===== src/rtl/mpeg2_pkg.sv =====
// rtl/mpeg2_pkg.sv - shared frame geometry, address width and issue FSM states
package mpeg2_pkg;

    localparam int FRAME_W = 640;
    localparam int FRAME_H = 480;
    localparam int ADDR_W  = 19;

    typedef enum logic {
        ST_IDLE = 1'b0,
        ST_READ = 1'b1
    } issue_state_t;

    // Saturate an 11-bit coordinate sum to the last valid pixel index.
    function automatic logic [10:0] clamp_coord(input logic [10:0] sum, input int limit);
        logic [10:0] max_c;
        max_c = 11'(limit - 1);
        return (sum > max_c) ? max_c : sum;
    endfunction

endpackage


===== src/rtl/ref_pixel_server_if.sv =====
// rtl/ref_pixel_server_if.sv - requester and frame-memory signals of the reference pixel server
interface ref_pixel_server_if;

    logic [9:0]                   base_x;
    logic [9:0]                   base_y;
    logic                         base_ld;
    logic [3:0]                   mx;
    logic [3:0]                   my;
    logic                         mreq;
    logic                         m_wait;
    logic                         m_valid;
    logic [7:0]                   mq;
    logic [mpeg2_pkg::ADDR_W-1:0] mem_addr;
    logic                         mem_read;
    logic                         mem_waitrequest;
    logic [7:0]                   mem_readdata;
    logic                         mem_readdatavalid;

    modport slave (
        input  base_x, base_y, base_ld, mx, my, mreq,
        input  mem_waitrequest, mem_readdata, mem_readdatavalid,
        output m_wait, m_valid, mq, mem_addr, mem_read
    );

    modport master (
        output base_x, base_y, base_ld, mx, my, mreq,
        output mem_waitrequest, mem_readdata, mem_readdatavalid,
        input  m_wait, m_valid, mq, mem_addr, mem_read
    );

endinterface


===== src/rtl/addr_fifo.sv =====
// rtl/addr_fifo.sv - request address queue exposing head, second entry and fill count
module addr_fifo
    import mpeg2_pkg::*;
#(
    parameter int DEPTH = 4,
    parameter int CW    = $clog2(DEPTH) + 1
) (
    input  logic              clk,
    input  logic              reset,
    input  logic              push,
    input  logic [ADDR_W-1:0] push_data,
    input  logic              pop,
    output logic [ADDR_W-1:0] head,
    output logic [ADDR_W-1:0] second,
    output logic [CW-1:0]     count
);

    localparam int PW = $clog2(DEPTH);

    logic [ADDR_W-1:0] mem [DEPTH];
    logic [PW-1:0]     wr_ptr;
    logic [PW-1:0]     rd_ptr;

    always_ff @(posedge clk) begin
        if (push) begin
            mem[wr_ptr] <= push_data;
        end
    end

    always_ff @(posedge clk or posedge reset) begin
        if (reset) begin
            wr_ptr <= '0;
            rd_ptr <= '0;
            count  <= '0;
        end else begin
            if (push) begin
                wr_ptr <= wr_ptr + PW'(1);
            end
            if (pop) begin
                rd_ptr <= rd_ptr + PW'(1);
            end
            count <= count + CW'(push) - CW'(pop);
        end
    end

    // Second entry lets the issuer preload the next address on a pop.
    assign head   = mem[rd_ptr];
    assign second = mem[rd_ptr + PW'(1)];

endmodule


===== src/rtl/ref_pixel_server.sv =====
// rtl/ref_pixel_server.sv - clamped reference pixel fetch with in-order returns and in-flight limit
module ref_pixel_server #(
    parameter int FRAME_W = mpeg2_pkg::FRAME_W,
    parameter int FRAME_H = mpeg2_pkg::FRAME_H,
    parameter int DEPTH   = 4
) (
    input  logic              clk,
    input  logic              reset,
    ref_pixel_server_if.slave bus
);

    localparam int AW = mpeg2_pkg::ADDR_W;
    localparam int CW = $clog2(DEPTH) + 1;
    localparam int IW = CW + 2;

    mpeg2_pkg::issue_state_t state;

    logic [9:0]    base_x_q;
    logic [9:0]    base_y_q;
    logic [CW-1:0] fifo_count;
    logic [CW-1:0] outstanding;
    logic [CW-1:0] post_count;
    logic [IW-1:0] inflight;
    logic [AW-1:0] push_addr;
    logic [AW-1:0] head_addr;
    logic [AW-1:0] second_addr;
    logic [AW-1:0] next_head;
    logic [10:0]   sum_x;
    logic [10:0]   sum_y;
    logic [10:0]   clamp_x;
    logic [10:0]   clamp_y;
    logic          accept;
    logic          pop;
    logic          ret;

    // A pixel sitting in mq still counts against the limit until its m_valid cycle ends.
    assign inflight   = IW'(fifo_count) + IW'(outstanding) + IW'(bus.m_valid);
    assign bus.m_wait = (inflight >= IW'(DEPTH));

    assign accept = bus.mreq & ~bus.m_wait;
    assign pop    = (state == mpeg2_pkg::ST_READ) & ~bus.mem_waitrequest;
    assign ret    = bus.mem_readdatavalid & (outstanding != '0);

    assign sum_x     = {1'b0, base_x_q} + {7'd0, bus.mx};
    assign sum_y     = {1'b0, base_y_q} + {7'd0, bus.my};
    assign clamp_x   = mpeg2_pkg::clamp_coord(sum_x, FRAME_W);
    assign clamp_y   = mpeg2_pkg::clamp_coord(sum_y, FRAME_H);
    assign push_addr = AW'(clamp_y) * AW'(FRAME_W) + AW'(clamp_x);

    assign post_count = fifo_count + CW'(accept) - CW'(pop);

    // Address at the queue head after this edge, which may be the one being pushed now.
    always_comb begin
        next_head = head_addr;
        if (pop) begin
            next_head = (fifo_count > CW'(1)) ? second_addr : push_addr;
        end else if (fifo_count == '0) begin
            next_head = push_addr;
        end
    end

    addr_fifo #(
        .DEPTH (DEPTH),
        .CW    (CW)
    ) u_addr_fifo (
        .clk       (clk),
        .reset     (reset),
        .push      (accept),
        .push_data (push_addr),
        .pop       (pop),
        .head      (head_addr),
        .second    (second_addr),
        .count     (fifo_count)
    );

    always_ff @(posedge clk or posedge reset) begin
        if (reset) begin
            state        <= mpeg2_pkg::ST_IDLE;
            bus.mem_read <= 1'b0;
            bus.mem_addr <= '0;
            outstanding  <= '0;
        end else begin
            outstanding <= outstanding + CW'(pop) - CW'(ret);
            if (state == mpeg2_pkg::ST_IDLE) begin
                if (accept) begin
                    state        <= mpeg2_pkg::ST_READ;
                    bus.mem_read <= 1'b1;
                    bus.mem_addr <= next_head;
                end
            end else begin
                if (post_count == '0) begin
                    state        <= mpeg2_pkg::ST_IDLE;
                    bus.mem_read <= 1'b0;
                end else begin
                    bus.mem_addr <= next_head;
                end
            end
        end
    end

    always_ff @(posedge clk or posedge reset) begin
        if (reset) begin
            bus.m_valid <= 1'b0;
            bus.mq      <= '0;
            base_x_q    <= '0;
            base_y_q    <= '0;
        end else begin
            bus.m_valid <= ret;
            if (ret) begin
                bus.mq <= bus.mem_readdata;
            end
            if (bus.base_ld && (inflight == '0)) begin
                base_x_q <= bus.base_x;
                base_y_q <= bus.base_y;
            end
        end
    end

endmodule


===== src/flat_wrapper.sv =====
// flat-port wrapper written by rule: the top's interface ports become plain ports
module ref_pixel_server_flat 
#(
    parameter int FRAME_W = mpeg2_pkg::FRAME_W,
    parameter int FRAME_H = mpeg2_pkg::FRAME_H,
    parameter int DEPTH   = 4
)
  (clk, reset, bus_base_x, bus_base_y, bus_base_ld, bus_mx, bus_my, bus_mreq, bus_mem_waitrequest, bus_mem_readdata, bus_mem_readdatavalid, bus_m_wait, bus_m_valid, bus_mq, bus_mem_addr, bus_mem_read);
  ref_pixel_server_if bus_i ();
  input  logic clk;
  input  logic reset;
  input wire logic [$bits(bus_i.base_x)-1:0] bus_base_x;
  input wire logic [$bits(bus_i.base_y)-1:0] bus_base_y;
  input wire logic [$bits(bus_i.base_ld)-1:0] bus_base_ld;
  input wire logic [$bits(bus_i.mx)-1:0] bus_mx;
  input wire logic [$bits(bus_i.my)-1:0] bus_my;
  input wire logic [$bits(bus_i.mreq)-1:0] bus_mreq;
  input wire logic [$bits(bus_i.mem_waitrequest)-1:0] bus_mem_waitrequest;
  input wire logic [$bits(bus_i.mem_readdata)-1:0] bus_mem_readdata;
  input wire logic [$bits(bus_i.mem_readdatavalid)-1:0] bus_mem_readdatavalid;
  output wire logic [$bits(bus_i.m_wait)-1:0] bus_m_wait;
  output wire logic [$bits(bus_i.m_valid)-1:0] bus_m_valid;
  output wire logic [$bits(bus_i.mq)-1:0] bus_mq;
  output wire logic [$bits(bus_i.mem_addr)-1:0] bus_mem_addr;
  output wire logic [$bits(bus_i.mem_read)-1:0] bus_mem_read;
  assign bus_i.base_x = bus_base_x;
  assign bus_i.base_y = bus_base_y;
  assign bus_i.base_ld = bus_base_ld;
  assign bus_i.mx = bus_mx;
  assign bus_i.my = bus_my;
  assign bus_i.mreq = bus_mreq;
  assign bus_i.mem_waitrequest = bus_mem_waitrequest;
  assign bus_i.mem_readdata = bus_mem_readdata;
  assign bus_i.mem_readdatavalid = bus_mem_readdatavalid;
  assign bus_m_wait = bus_i.m_wait;
  assign bus_m_valid = bus_i.m_valid;
  assign bus_mq = bus_i.mq;
  assign bus_mem_addr = bus_i.mem_addr;
  assign bus_mem_read = bus_i.mem_read;
  ref_pixel_server #(.FRAME_W(FRAME_W), .FRAME_H(FRAME_H), .DEPTH(DEPTH)) u_core (.clk(clk), .reset(reset), .bus(bus_i));
endmodule

===== config.mk =====
export PLATFORM = asap7
export DESIGN_NAME = ref_pixel_server_flat
export DESIGN_NICKNAME = d
export VERILOG_FILES = /design/src/rtl/mpeg2_pkg.sv /design/src/rtl/ref_pixel_server_if.sv /design/src/rtl/addr_fifo.sv /design/src/rtl/ref_pixel_server.sv /design/src/flat_wrapper.sv
export SDC_FILE = /design/constraint.sdc
export NUM_CORES = 1
export LEC_CHECK = 0
export ABC_AREA = 1
export BUFFER_PORTS_ARGS = -buffer_cell BUFx2_ASAP7_75t_R
export CAP_MARGIN = 10
export CORE_ASPECT_RATIO = 0.7
export CORE_MARGIN = 1
export CORE_UTILIZATION = 60
export CORNER = WC
export CTS_CLUSTER_DIAMETER = 30
export DETAILED_ROUTE_END_ITERATION = 16
export GPL_TIMING_DRIVEN = 0
export PLACE_DENSITY_LB_ADDON = 0.2
export SLEW_MARGIN = 20
export SYNTH_ARGS = -nofsm -noshare
export SYNTH_HDL_FRONTEND = slang
export SYNTH_SLANG_ARGS = --single-unit

===== constraint.sdc =====
# times in ps, capacitances in fF
create_clock -name clk -period 1210 [get_ports clk]
set_clock_uncertainty 5 [all_clocks]
set_input_delay 60.5 -clock clk [delete_from_list [all_inputs] [get_ports clk]]
set_output_delay 60.5 -clock clk [all_outputs]
set_load 2 [all_outputs]

* After elaboration in Yosys (flattened, before gate mapping) *
Memories as Yosys holds them, arrays and structs flattened.
Cells that the tools add are included.

storage, ports and cells
  bits in writable memories = 76
  input port bits = 42
  memories kept = 1
  register bits = 60

memory list
  name                    words  bits a word  rd ports  clocked after memory_dff  write ports  RTL line         text
  u_core.u_addr_fifo.mem  4      19           2         0                         1            addr_fifo.sv:20  logic [ADDR_W-1:0] mem [DEPTH];

operators by class
  bitwise operators = 5
  reduce and logical (&&, ||, !) cells = 8
  multiply operators = 1
  equal/unequal tests = 2
  $add $sub $neg = 11
  magnitude comparators = 4
  muxes and demuxes = 15

operators by type and width
  operator               number
  $mux 19                6
  $add 10x4->11          2
  $mux 11                2
  $add 19x11->19         1
  $mul 11x3->12 const B  1
  $gt 11x10->1 const B   1
  $gt 11x9->1 const B    1
  $mux 1                 7
  $add 3x1->3            2
  $logic_not 3->1        2
  $sub 3x1->3            2
  $add 5x1->5            1
  $ge 5x3->1 const B     1
  $logic_not 5->1        1
  $add 2x1->2 const B    2
  $add 3x3->4            1
  $ne 2x2->1 const B     2
  $reduce_and 2->1       2
  $and 1x1->1            3
  $gt 3x1->1 const B     1
  $reduce_bool 3->1      1
  $not 1->1              2
  $reduce_bool 2->1      1
  $logic_and 1x1->1      1

* Depth between registers and ports, before layout *
Gate-level depths: netlist (run 1).

  depth in word-level cells = 10
  depth in mapped cells = 27
  mapped depth without buffers = 26

* By module *
From an unflattened synthesis (run 1), not the netlist that was laid out.

second synthesis, totals
  cell total of the unflattened synthesis = 1185
  area total of the unflattened synthesis = 147.229 um^2

by module, submodules not included
  module            cells each  area an instance (um^2)  times used
  addr_fifo         630         77.624                   1
  ref_pixel_server  555         69.605                   1

* Least setup slack after synthesis (run 1) *
OpenSTA, ideal clock, no wires.

  kind = reg2reg
  start = register u_core.base_y_q[0]
  end = register, netlist name u_core.bus.mem_addr[17]
  stages on the path, launching flop included = 28
  setup slack = 243.8 ps
  path buffers = 1
  data arrival time = 924.3 ps
  cells stage by stage = DFFASRHQNx1 INVx1 NAND2x1 FAx1 INVx1 AOI21x1 OAI21x1 NOR2x2 AOI21x1 AOI21x1 BUFx6f NAND2x1 NAND2x1 INVx1 NOR2x1 FAx1 INVx1 NAND2x1 AOI21x1 NAND3x1 NOR2x1 OAI21x1 NOR2x1 NAND3x1 NOR2x1 NOR2x1 OAI21x1 AOI21x1

on the way
  cells in the longest elaborated chain, start to end = 9
  elaborated cells between the ends (all ways) = 11

RTL lines
  element                     RTL line                                        text
  start, declared             ref_pixel_server.sv:19                          logic [9:0] base_y_q;
  start signal, assigned      ref_pixel_server.sv:114                         base_y_q <= bus.base_y;
  $add 10x4->11 (*)           ref_pixel_server.sv:45                          assign sum_y = {1'b0, base_y_q} + {7'd0, bus.my};
  $gt 11x9->1                 mpeg2_pkg.sv:17                                 return (sum > max_c) ? max_c : sum;
  $mux 11 (*)                 mpeg2_pkg.sv:17
  $mul 11x3->12 (*)           ref_pixel_server.sv:48                          assign push_addr = AW'(clamp_y) * AW'(FRAME_W) + AW'(clamp_x);
  $add 19x11->19 (*)          ref_pixel_server.sv:48
  $mux 19 (on tied branches)  ref_pixel_server.sv:57, ref_pixel_server.sv:56
  $mux 19 (*)                 ref_pixel_server.sv:55                          if (pop) begin
  $mux 19 (on tied branches)  ref_pixel_server.sv:85, ref_pixel_server.sv:91
  $mux 19 (*)                 ref_pixel_server.sv:84                          if (state == mpeg2_pkg::ST_IDLE) begin

Every way passes the cells marked *; elsewhere a longest branch is shown, timed or not. The select of a mux whose other input is x is not followed.
A chain may end at the register's enable or synchronous reset.

* Worst setup path after layout (run 1) *
  start = register u_core.base_y_q[0]
  end = register, netlist name u_core.bus.mem_addr[16]

on the way
  cells in the longest elaborated chain, start to end = 9
  elaborated cells between the ends (all ways) = 11

RTL lines
  element                     RTL line
  $add 10x4->11 (*)           ref_pixel_server.sv:45
  $gt 11x9->1                 mpeg2_pkg.sv:17
  $mux 11 (*)                 mpeg2_pkg.sv:17
  $mul 11x3->12 (*)           ref_pixel_server.sv:48
  $add 19x11->19 (*)          ref_pixel_server.sv:48
  $mux 19 (on tied branches)  ref_pixel_server.sv:57, ref_pixel_server.sv:56
  $mux 19 (*)                 ref_pixel_server.sv:55
  $mux 19 (on tied branches)  ref_pixel_server.sv:85, ref_pixel_server.sv:91
  $mux 19 (*)                 ref_pixel_server.sv:84

Marked as above.

==> results of run 1 <==
[critical path, delay by kind of cell, from the launching register on]
kind,cells,cell delay [ps]
compound gates,7,195
xor+xnor,1,63
fa+ha+maj,2,99
buf+inv,5,165
flops,1,101
simple gates,11,375
[layer usage]
metal	global-route usage	up-vias	routed length, µm
M6	0	0	0
M5	0.01882	0	41
M2	0.3138	5328	1065
M4	0.04820	64	446
M1	-	3762	-
M7	0	-	0
M3	0.2430	754	1353
[layout by cell type, fill, tap and decap left out, drive strengths merged, types with 2 or more instances in the layout]
cell and instances:
AO221 16, DFFHQN 76, OA211 37, AO22 8, AND2 20, NOR2 117, OAI22 2, INV 168
NOR3 3, OR4 2, FA 9, AO32 5, NAND3 10, OR3 4, AOI21 33, BUF 215
TIEHI 60, OAI21 23, AND3 13, DFFASRHQN 60, AO21 142, AOI22 6, OA21 90, XNOR2 8
NAND2 99, OA22 2, XOR2 36
[per-stage QoR]
| stage | utilization | instance area (µm²) | hold slack [ps] |
|---|---|---|---|
| 2_1_floorplan | - | 131.7 | 70.34 |
| 3_3_place_gp | 0.6558 | 139.4 | 78.14 |
| 3_5_place_dp | 0.6591 | 140.1 | 71.02 |
| 4_1_cts | 0.7058 | 150.0 | 2.232 |
| 5_1_grt | 0.7058 | 150.0 | 0.2462 |
| 6_report | 0.7058 | 150.0 | 4.698 |
[area by class of cell]
cell class / instances / area (µm²)
flip-flops and latches: 136 / 44.91
repair buffers: 130 / 9.973
clock buffers: 29 / 5.482
well taps: 90 / 2.624
multi-input cells: 688 / 72.62
inverters: 165 / 7.319
fillers: 1104 / 62.55
clock inverters: 3 / 0.2187
plain buffers: 56 / 4.257
tie cells: 60 / 2.624
[Yosys cell counts, types with 2 or more instances]
master       instances
NAND3x1              8
OAI21x1             23
AND2x2              19
OR3x1                4
NAND3x2              2
NOR2x2               5
INVx2                4
OR4x1                2
BUFx3                2
BUFx6f               2
OA22x2               2
OA21x2              90
AO221x1             16
INVx1              161
XOR2x2              36
BUFx2               52
FAx1                 9
DFFASRHQNx1         60
NAND2x1             93
AO21x1             142
NOR3x1               3
AND3x1              13
OAI22x1              2
XNOR2x2              7
OA211x2             37
DFFHQNx1            76
AOI21x1             33
AO22x1               8
NOR2x1             112
NAND2x2              6
AO32x1               5
AOI22x1              6
[flip-flops by register name (all words and copies together) (netlist names)]
name                       flops
u_core.base_x_q               10
u_core.base_y_q               10
u_core.bus.m_valid             1
u_core.bus.mem_addr           19
u_core.bus.mem_read            1
u_core.bus.mq                  8
u_core.outstanding             3
u_core.state                   1
u_core.u_addr_fifo.count       3
u_core.u_addr_fifo.mem        76
u_core.u_addr_fifo.rd_ptr      2
u_core.u_addr_fifo.wr_ptr      2
[path summary, 6_finish.rpt]
kind                                                                  to  slack, ps  depth (start not counted)
worst min-delay path            u_core.u_addr_fifo.wr_ptr[1]$_DFFE_PP0P_          5                          3
min in group asynchronous                 u_core.base_y_q[9]$_DFFE_PP0P_         15                          5
worst min register to register       u_core.bus.mem_addr[15]$_DFFE_PP0P_         79                          1
max in group asynchronous          u_core.u_addr_fifo.count[2]$_DFF_PP0_       1101                          6
worst max-delay path                 u_core.bus.mem_addr[16]$_DFFE_PP0P_        163                         26
worst max register to register       u_core.bus.mem_addr[16]$_DFFE_PP0P_        163                         26
[cell families (layout without fill, tap and decap cells)]
family,count (synthesis),count (layout),share of synthesized area
AND/OR/NAND/NOR,269,269,0.1973
AO/OA/AOI/OAI,365,365,0.2952
flip-flops,136,136,0.3478
other,1,60,0.0003388
adder cells (fa/ha/maj),10,10,0.01525
buffers and inverters,221,383,0.08933
XOR/XNOR,44,44,0.05477
[what timing repair did]
action | 4_1_cts | 5_1_grt
setup endpoints to repair | 0 | 0
endpoints found under the hold margin | 60 | 0
setup buffers | 0 | 0
hold buffers | 58 | 0
==> metrics, run 1 <==
status finished clean; Worst path slowest cell DFFASRHQNx1; final wirelength 2.906 mm; Ports 72; CTS resizes 0; Remaining DRCs 0; Placer Congestion 0.5886; Total GRT Usage 0.1277; Worst-Margin Slew 183.0 ps; Final ANT Viol Nets 0; setup TNS 0 ps; Worst slew margin 0.4281; Cell Area, Synth 129.1 µm²; Critical Path Fanout Max 10; Layout Cells excl Fill 1357; Yosys top cell by area DFFASRHQNx1; total CTS buffers 17; routed vias 9908; # Max-Cap Violations 0; CTS root buf BUFx4; # setup viols final 0; vias in the first global route 8931; WP data arrival 1136 ps; Max Freq 955.0 MHz; RSZ-0062 raised after global routing false; fraction of layout cells with a size suffix above 1 0.3402; dpl cells 1267; required time worst endpoint 1298 ps; die area 278.8 µm²; setup ws final 162.9 ps; Startpoint Class register; cell mode on critical path AOI21x1; core area 212.6 µm²; clock latency on the worst-skew pair 128 ps; Area contributors post-synth DFFASRHQNx1 (18%), DFFHQNx1 (17%), AO21x1 (9.6%); Clock Pin Slew Worst Setup and Hold Paths 23 ps; min Tclk post-route 1047 ps; pre-CTS WS 167.0 ps; drt wl/cell 2.141 µm; Async SR Flop Fraction 0.4412; final-report hold violation count 0; nets@finish 1305; register area share after synthesis 0.3478; hpwl dp 2.047 mm; synth warn 1; count of cell types in the netlist 38; antenna diode count 0; number of port buffers 70; reg2reg start u_core.base_y_q[0]$_DFFE_PP0P_; grt ovf 0; maximum clock path buffer count 2; Initial Util 0.6073; Seq cells post-synth 136; number of H-tree levels 4; chip width 19.53 µm; Tcrit/Tclk final 0.8654; Mean Syn Cell Area 0.1234 µm²; CP Capture Type register; Sink Count 136; Iter 0 DRT Violations 254; largest net degree at the start of global routing 30; first-pass GRT wire length 4.530 mm; Setup CP Type register to register; Cells after Synth 1046; Area Overhead vs Synth 16.21%; crit-path max cell delay 101 ps; Vias/cell 7.301; Rows 45; crit path from u_core.base_y_q[0]$_DFFE_PP0P_; Die Height 14.27 µm; CTS tree done; TritonRoute pass-1 iters 4; Pins Over Slew Limit 0; hold_sp bus_mreq; share of the synthesized area in the top cell type 0.1762; Synth Flop Type DFFHQNx1; worst min path class input pin to register
Power of run 1 is left out: the tool's default activity adds up to more than one toggle a clock period on the data nets, which glitch-free logic cannot reach.
==> inputs of run 2 (changes only) <==
--- a/config.mk
+++ b/config.mk
@@ -6,6 +6,7 @@
 export NUM_CORES = 1
 export LEC_CHECK = 0
 export ABC_AREA = 1
+export ABC_CLOCK_PERIOD_IN_PS = 1210
 export BUFFER_PORTS_ARGS = -buffer_cell BUFx2_ASAP7_75t_R
 export CAP_MARGIN = 10
 export CORE_ASPECT_RATIO = 0.7
@@ -19,4 +20,6 @@
 export SLEW_MARGIN = 20
 export SYNTH_ARGS = -nofsm -noshare
 export SYNTH_HDL_FRONTEND = slang
+export SYNTH_HIERARCHICAL = 1
+export SYNTH_MINIMUM_KEEP_SIZE = 0
 export SYNTH_SLANG_ARGS = --single-unit
==> metrics, run 2 <==
status finished clean; final-report hold violation count 0 (unchanged); vias in the first global route 9765 (+9.3%); Placer Congestion 0.5905 (+0.32%); Seq cells post-synth 136 (unchanged); cell mode on critical path OAI21x1; Sink Count 136 (unchanged); final hold slack 7.118 ps (+2.420 ps); setup TNS 0 ps (unchanged); WP data arrival 1177 ps (+41 ps); count leader, synth OAI21x1; setup bufs post-CTS 0 (unchanged); XOR/XNOR share of the synthesized area 0.03941 (-0.01536); Worst path slowest cell DFFASRHQNx1; worst min path class input pin to register; Initial Util 0.6080 (+0.0006796); Total GRT Usage 0.1333 (+0.005594); fraction of layout cells with a size suffix above 1 0.3048 (-0.03533); Async SR Flop Fraction 0.4412 (unchanged); grt ovf 0 (unchanged); top flop regs u_core/u_addr_fifo/mem: 76 flops, u_core/bus.mem_addr: 19 flops; top post-synthesis cells by count OAI21x1 (224), INVx1 (199), NOR2x1 (114); clock latency on the worst-skew pair 127 ps (about the same); Clock Pin Slew Worst Setup and Hold Paths 23 ps (about the same); Worst slew margin 0.4949 (+0.06679); Ports 72 (unchanged); hpwl dp 2.589 mm (+26%); Startpoint Class register; register area share after synthesis 0.3050 (-0.04282); Area contributors post-synth OAI21x1 (18%), DFFASRHQNx1 (15%), DFFHQNx1 (15%); # setup viols final 0 (unchanged); Pins Over Slew Limit 0 (unchanged); CTS tree done; CTS root buf BUFx4; required time worst endpoint 1306 ps (+8 ps); Mean Syn Cell Area 0.1242 µm² (+0.66%); die area 313.0 µm² (+12%); Largest Register u_core/u_addr_fifo/mem; total CTS buffers 17 (unchanged); Area Overhead vs Synth 14.01%; Compound-Gate Fraction of Synth Area 0.3511 (+0.05586); Critical Path Fanout Max 10 (unchanged); Tcrit/Tclk final 0.8930 (+0.02758); synth warn 34 (+33); Setup CP Type register to register; CP Capture Type register; final wirelength 3.408 mm (+17%); simple-gate portion of the synthesized area 0.1834 (-0.01389); Cells after Synth 1185 (+13%); Yosys top cell by area OAI21x1; nets@finish 1443 (+11%); Final ANT Viol Nets 0 (unchanged); Largest register FFs 76 (unchanged); Synth Flop Type DFFHQNx1; RSZ-0062 raised after global routing false; antenna diode count 0 (unchanged); fillers 1269 (+15%); min Tclk post-route 1081 ps (+33.38 ps); Worst-Margin Slew 161.6 ps (-21.37 ps); hold depth 4 (+1); maximum clock path buffer count 2 (unchanged); TritonRoute pass-1 iters 4 (unchanged); share of the synthesized area in the top cell type 0.1775 (+0.001289); number of H-tree levels 4 (unchanged); Vias/cell 7.417 (+1.6%); Max Freq 925.5 MHz (-3.1%); routed vias 11126 (+12%); first-pass GRT wire length 5.194 mm (+15%); count of cell types in the netlist 40 (+5.3%); drt wl/cell 2.272 µm (+6.1%); combinational family with the most area after synthesis compound AO/OA/AOI/OAI gates; largest net degree at the start of global routing 24 (-20%); number of port buffers 70 (unchanged); R2R cell count 26 (unchanged); Multi-input gate area 86.33 µm² (+19%); area share of fa/ha/maj cells after synthesis 0.01248 (-0.002768); chip width 20.72 µm (+6.1%); Iter 0 DRT Violations 191 (-25%); highest-count cells in the layout ignoring fill and taps OAI21x1 (224), INVx1 (200), BUFx2 (161), NOR2x1 (114), OA21x2 (96); core area 242.1 µm² (+14%); commonest non-fill, non-tap cell in the layout OAI21x1; crit-path max cell delay 107 ps (+6 ps); Cell Area, Synth 147.2 µm² (+14%); Rows 48 (+6.7%); Reg area 44.91 µm² (unchanged); Remaining DRCs 0 (unchanged); Die Height 15.11 µm (+5.8%); # Max-Cap Violations 0 (unchanged)
-- run 2: cell type report --
class                      count  share of cell area
tie                           60             0.01563
clock buffer                  25             0.02997
inverter                     211             0.05646
sequential                   136              0.2675
buffer                        66             0.03848
tap                           96             0.01668
clock inverter                 6            0.002432
multi-input combinational    770              0.5143
timing repair buffer         130             0.05854
-- run 2: layer usage --
layer / vias to the layer above / wire [µm] / track usage
M7: - / 0 / 0
M6: 0 / 0 / 0
M5: 0 / 47 / 0.02078
M4: 54 / 525 / 0.04906
M3: 830 / 1536 / 0.2442
M2: 6075 / 1298 / 0.3389
M1: 4167 / - / -
-- run 2: critical path, delay by kind of cell, from the launching register on --
kind            cells  cell delay (ps)
simple gates        7              210
fa+ha+maj           2              153
flops               1              107
compound gates     10              337
buf+inv             7              234
-- run 2: cells by family (layout without fill, tap and decap cells) --
family,after synthesis,after routing
XOR/XNOR,36,36
adder cells (fa/ha/maj),9,9
buffers and inverters,277,438
AO/OA/AOI/OAI,450,450
AND/OR/NAND/NOR,275,275
other,2,60
flip-flops,136,136
-- run 2: through the flow --
step	instance area [µm²]	instances	setup WS, ps	utilization
CTS	167.9	1500	131.3	0.6932
global route	167.9	1500	82.69	0.6932
finish	167.9	1500	129.5	0.6932
detailed placement	158.2	1411	142.7	0.6533
global placement	157.7	1409	153.7	0.6511
floorplan	149.8	1243	238.8	-
-- run 2: final timing paths --
path                                                     from                                 endpoint  slack (ps)
min                                       bus_mem_readdata[1]             u_core/bus.mq[1]$_DFFE_PP0P_           7
max                            u_core/base_y_q[0]$_DFFE_PP0P_  u_core/u_addr_fifo/mem[3][18]$_DFFE_PP_         129
max in group asynchronous                               reset             u_core/bus.mq[6]$_DFFE_PP0P_        1121
min reg2reg                u_core/bus.mem_addr[8]$_DFFE_PP0P_       u_core/bus.mem_addr[8]$_DFFE_PP0P_          78
min in group asynchronous                               reset    u_core/u_addr_fifo/count[2]$_DFF_PP0_          14
max reg2reg                    u_core/base_y_q[0]$_DFFE_PP0P_  u_core/u_addr_fifo/mem[3][18]$_DFFE_PP_         129
-- run 2: what timing repair did --
action,CTS,global route
gates resized for setup,0,0
endpoints found under the hold margin,67,0
hold buffers,58,0
Power of run 2 is left out for the same reason.
==> inputs of run 3 (changes only) <==
--- a/config.mk
+++ b/config.mk
@@ -5,7 +5,7 @@
 export SDC_FILE = /design/constraint.sdc
 export NUM_CORES = 1
 export LEC_CHECK = 0
-export ABC_AREA = 1
+export ABC_AREA = 0
 export ABC_CLOCK_PERIOD_IN_PS = 1210
 export BUFFER_PORTS_ARGS = -buffer_cell BUFx2_ASAP7_75t_R
 export CAP_MARGIN = 10
==> metrics, run 3 <==
Total GRT Usage 0.1373 (+0.004051); # setup viols final 0 (unchanged); Hold Buf Count CTS 58 (unchanged); required time worst endpoint 1298 ps (-8 ps); Tcrit/Tclk final 0.8879 (-0.005081); Setup CP Type register to register; fin util 0.7154 (+0.02215); hold_sp bus_base_x[3]; maximum clock path buffer count 2 (unchanged); antenna diode count 0 (unchanged); count of cell types in the netlist 47 (+18%); gr busiest metal M2; Remaining DRCs 0 (unchanged); synth warn 34 (unchanged); Max Freq 930.8 MHz (+0.57%); Sink Count 136 (unchanged); status finished clean; min Tclk post-route 1074 ps (-6.148 ps); Synth Flop Type DFFHQNx1; nets@finish 1322 (-8.4%); Area Overhead vs Synth 15.90%; Critical Path Fanout Max 8 (-2); Logic pwr share 0.627; grt M4 use 0.04699 (-0.002074); chip width 19.81 µm (-4.4%); Final ANT Viol Nets 0 (unchanged); grt ovf 0 (unchanged); Internal Power 576.4 µW; Seq pwr share 0.245; reg2reg start u_core/base_y_q[0]$_DFFE_PP0P_; TritonRoute pass-1 iters 4 (unchanged); final-report hold violation count 0 (unchanged); Largest Register u_core/u_addr_fifo/mem; fraction of layout cells with a size suffix above 1 0.4065 (+0.1017); worst min path class input pin to register; crit path from u_core/base_y_q[0]$_DFFE_PP0P_; worst-path cell chain OR2x2 -> FAx1 -> NOR2x1 -> AO221x1 -> BUFx6f -> AND3x2 -> OAI21x1 -> OA211x2 -> BUFx2 -> FAx1 -> MAJx2 -> OR2x2 -> AO211x2 -> OR3x1 -> OR3x1 -> XNOR2x1 -> AO21x1 -> OA211x2 -> BUFx6f; clock latency on the worst-skew pair 128 ps (about the same); Seq cells post-synth 136 (unchanged); highest-count cells in the layout ignoring fill and taps BUFx2 (173), INVx1 (145), AO21x1 (128), NAND2x1 (82), OA21x2 (79); CTS resizes 0 (unchanged); Reg area 44.91 µm² (unchanged); drt wl/cell 2.341 µm (+3.1%); Sw Share 0.3965; Initial Util 0.6172 (+0.009203); Largest register FFs 76 (unchanged); RSZ-0062 raised after global routing false; top flop regs u_core/u_addr_fifo/mem: 76 flops, u_core/bus.mem_addr: 19 flops; Area contributors post-synth DFFASRHQNx1 (17%), DFFHQNx1 (17%), AO21x1 (8.4%); Iter 0 DRT Violations 340 (+78%); top post-synthesis cells by count INVx1 (146), AO21x1 (128), NAND2x1 (82); Worst slew margin 0.3830 (-0.1118); crit-path max cell delay 124 ps (+17 ps); count leader, synth INVx1; die area 286.6 µm² (-8.4%); Worst path slowest cell DFFASRHQNx1; hpwl dp 2.308 mm (-11%); GR Layer Usage M2 0.3556 (+0.01674); number of port buffers 69 (-1.4%); Pins Over Slew Limit 0 (unchanged); setup bufs post-CTS 0 (unchanged); Yosys top cell by area DFFASRHQNx1; register area share after synthesis 0.3371 (+0.03204); final wirelength 3.217 mm (-5.6%); commonest non-fill, non-tap cell in the layout BUFx2; largest net degree at the start of global routing 22 (-8.3%); total CTS buffers 17 (unchanged); Clock Pin Slew Worst Setup and Hold Paths 24 ps (about the same); CTS tree done; CP Capture Type register; first-pass GRT wire length 4.887 mm (-5.9%); fillers 1116 (-12%); Mean Syn Cell Area 0.1253 µm² (+0.88%); switching pwr 379.8 µW; Ports 72 (unchanged); number of H-tree levels 4 (unchanged); WP data arrival 1163 ps (-14 ps); setup TNS 0 ps (unchanged); Pwr Density 6203 nW/µm²; Multi-input gate area 72.75 µm² (-16%); Startpoint Class register; Async SR Flop Fraction 0.4412 (unchanged); Die Height 14.47 µm (-4.2%); Cell Area, Synth 133.2 µm² (-9.5%); grt M3 use 0.2477 (+0.003454); # Max-Cap Violations 0 (unchanged); LEAKAGE 1.709 µW; VDD IR max 2404 µV; Worst-Margin Slew 197.4 ps (+35.79 ps); Rows 45 (-6.3%); routed vias 10544 (-5.2%); core area 215.9 µm² (-11%); Placer Congestion 0.6146 (+4.1%); Vias/cell 7.674 (+3.5%); share of the synthesized area in the top cell type 0.1707 (-0.006745); vias in the first global route 9220 (-5.6%); Cells after Synth 1063 (-10%); Clk pwr share 0.128; CTS root buf BUFx4
run 3: critical path: cells and delay by family (launching register included):
family	cells	cell delay, ps
AOI/OAI and AO/OA	6	299
xor gates and xnor gates	1	53
adders and majority gates	3	170
buffers and inverters	3	91
DFF	1	124
and+or+nand+nor	6	294
run 3: final timing paths:
check / depth (start not counted) / to / slack [ps]
max: 19 / u_core/bus.mem_addr[17]$_DFFE_PP0P_ / 136
min: 4 / u_core/base_x_q[3]$_DFFE_PP0P_ / 14
max reg2reg: 19 / u_core/bus.mem_addr[17]$_DFFE_PP0P_ / 136
min reg2reg: 1 / u_core/u_addr_fifo/mem[2][2]$_DFFE_PP_ / 85
max in group asynchronous: 6 / u_core/bus.mem_addr[9]$_DFFE_PP0P_ / 1054
min in group asynchronous: 5 / u_core/base_x_q[9]$_DFFE_PP0P_ / 31
run 3: final cells by class:
class | count | area share
clock inverters | 7 | 0.003588
plain buffers | 81 | 0.05694
inverters | 151 | 0.04353
clock buffers | 25 | 0.03588
multi-input cells | 693 | 0.4712
tie cells | 60 | 0.01700
flip-flops and latches | 136 | 0.2908
well taps | 90 | 0.01700
repair buffers | 131 | 0.06411
run 3: metal layers:
layer / vias up / part of all wire / wire, µm
M3: 994 / 0.44 / 1421
M4: 69 / 0.17 / 561
M2: 5594 / 0.36 / 1172
M1: 3887 / - / -
M6: 0 / 0 / 0
M7: - / 0 / 0
M5: 0 / 0.019 / 62
run 3: stage by stage:
stage / power (µW) / setup WS, ps / hold slack (ps) / cells / cell area [µm²]
2_1_floorplan: 737.9 / 217.9 / 50.01 / 1121 / 135.8
3_5_place_dp: 825.6 / 145.7 / 83.84 / 1282 / 143.9
4_1_cts: 949.6 / 135.6 / 1.582 / 1372 / 154.3
5_1_grt: 987.4 / 104.0 / 7.084 / 1374 / 154.4
3_3_place_gp: 819.0 / 164.3 / 82.82 / 1280 / 143.4
6_report: 957.9 / 135.6 / 14.02 / 1374 / 154.4
run 3: logic make-up after synthesis:
kind of cell / after synthesis / synth area share
XOR/XNOR: 45 / 0.05494
flip-flops: 136 / 0.3371
other: 2 / 0.0006566
AO/OA/AOI/OAI: 337 / 0.2689
adder cells (fa/ha/maj): 17 / 0.02167
AND/OR/NAND/NOR: 294 / 0.2006
buffers and inverters: 232 / 0.1162
run 3: power by group through the flow:
stage | sequential, µW | combinational [µW] | clock (µW)
after global routing | 238 | 623 | 126
after floorplan | 233 | 505 | 0
final | 235 | 600 | 122
after CTS | 235 | 593 | 122
after detailed placement | 238 | 588 | 0
after global placement | 237 | 582 | 0
No activity file was read; power rests on OpenSTA's default activity.
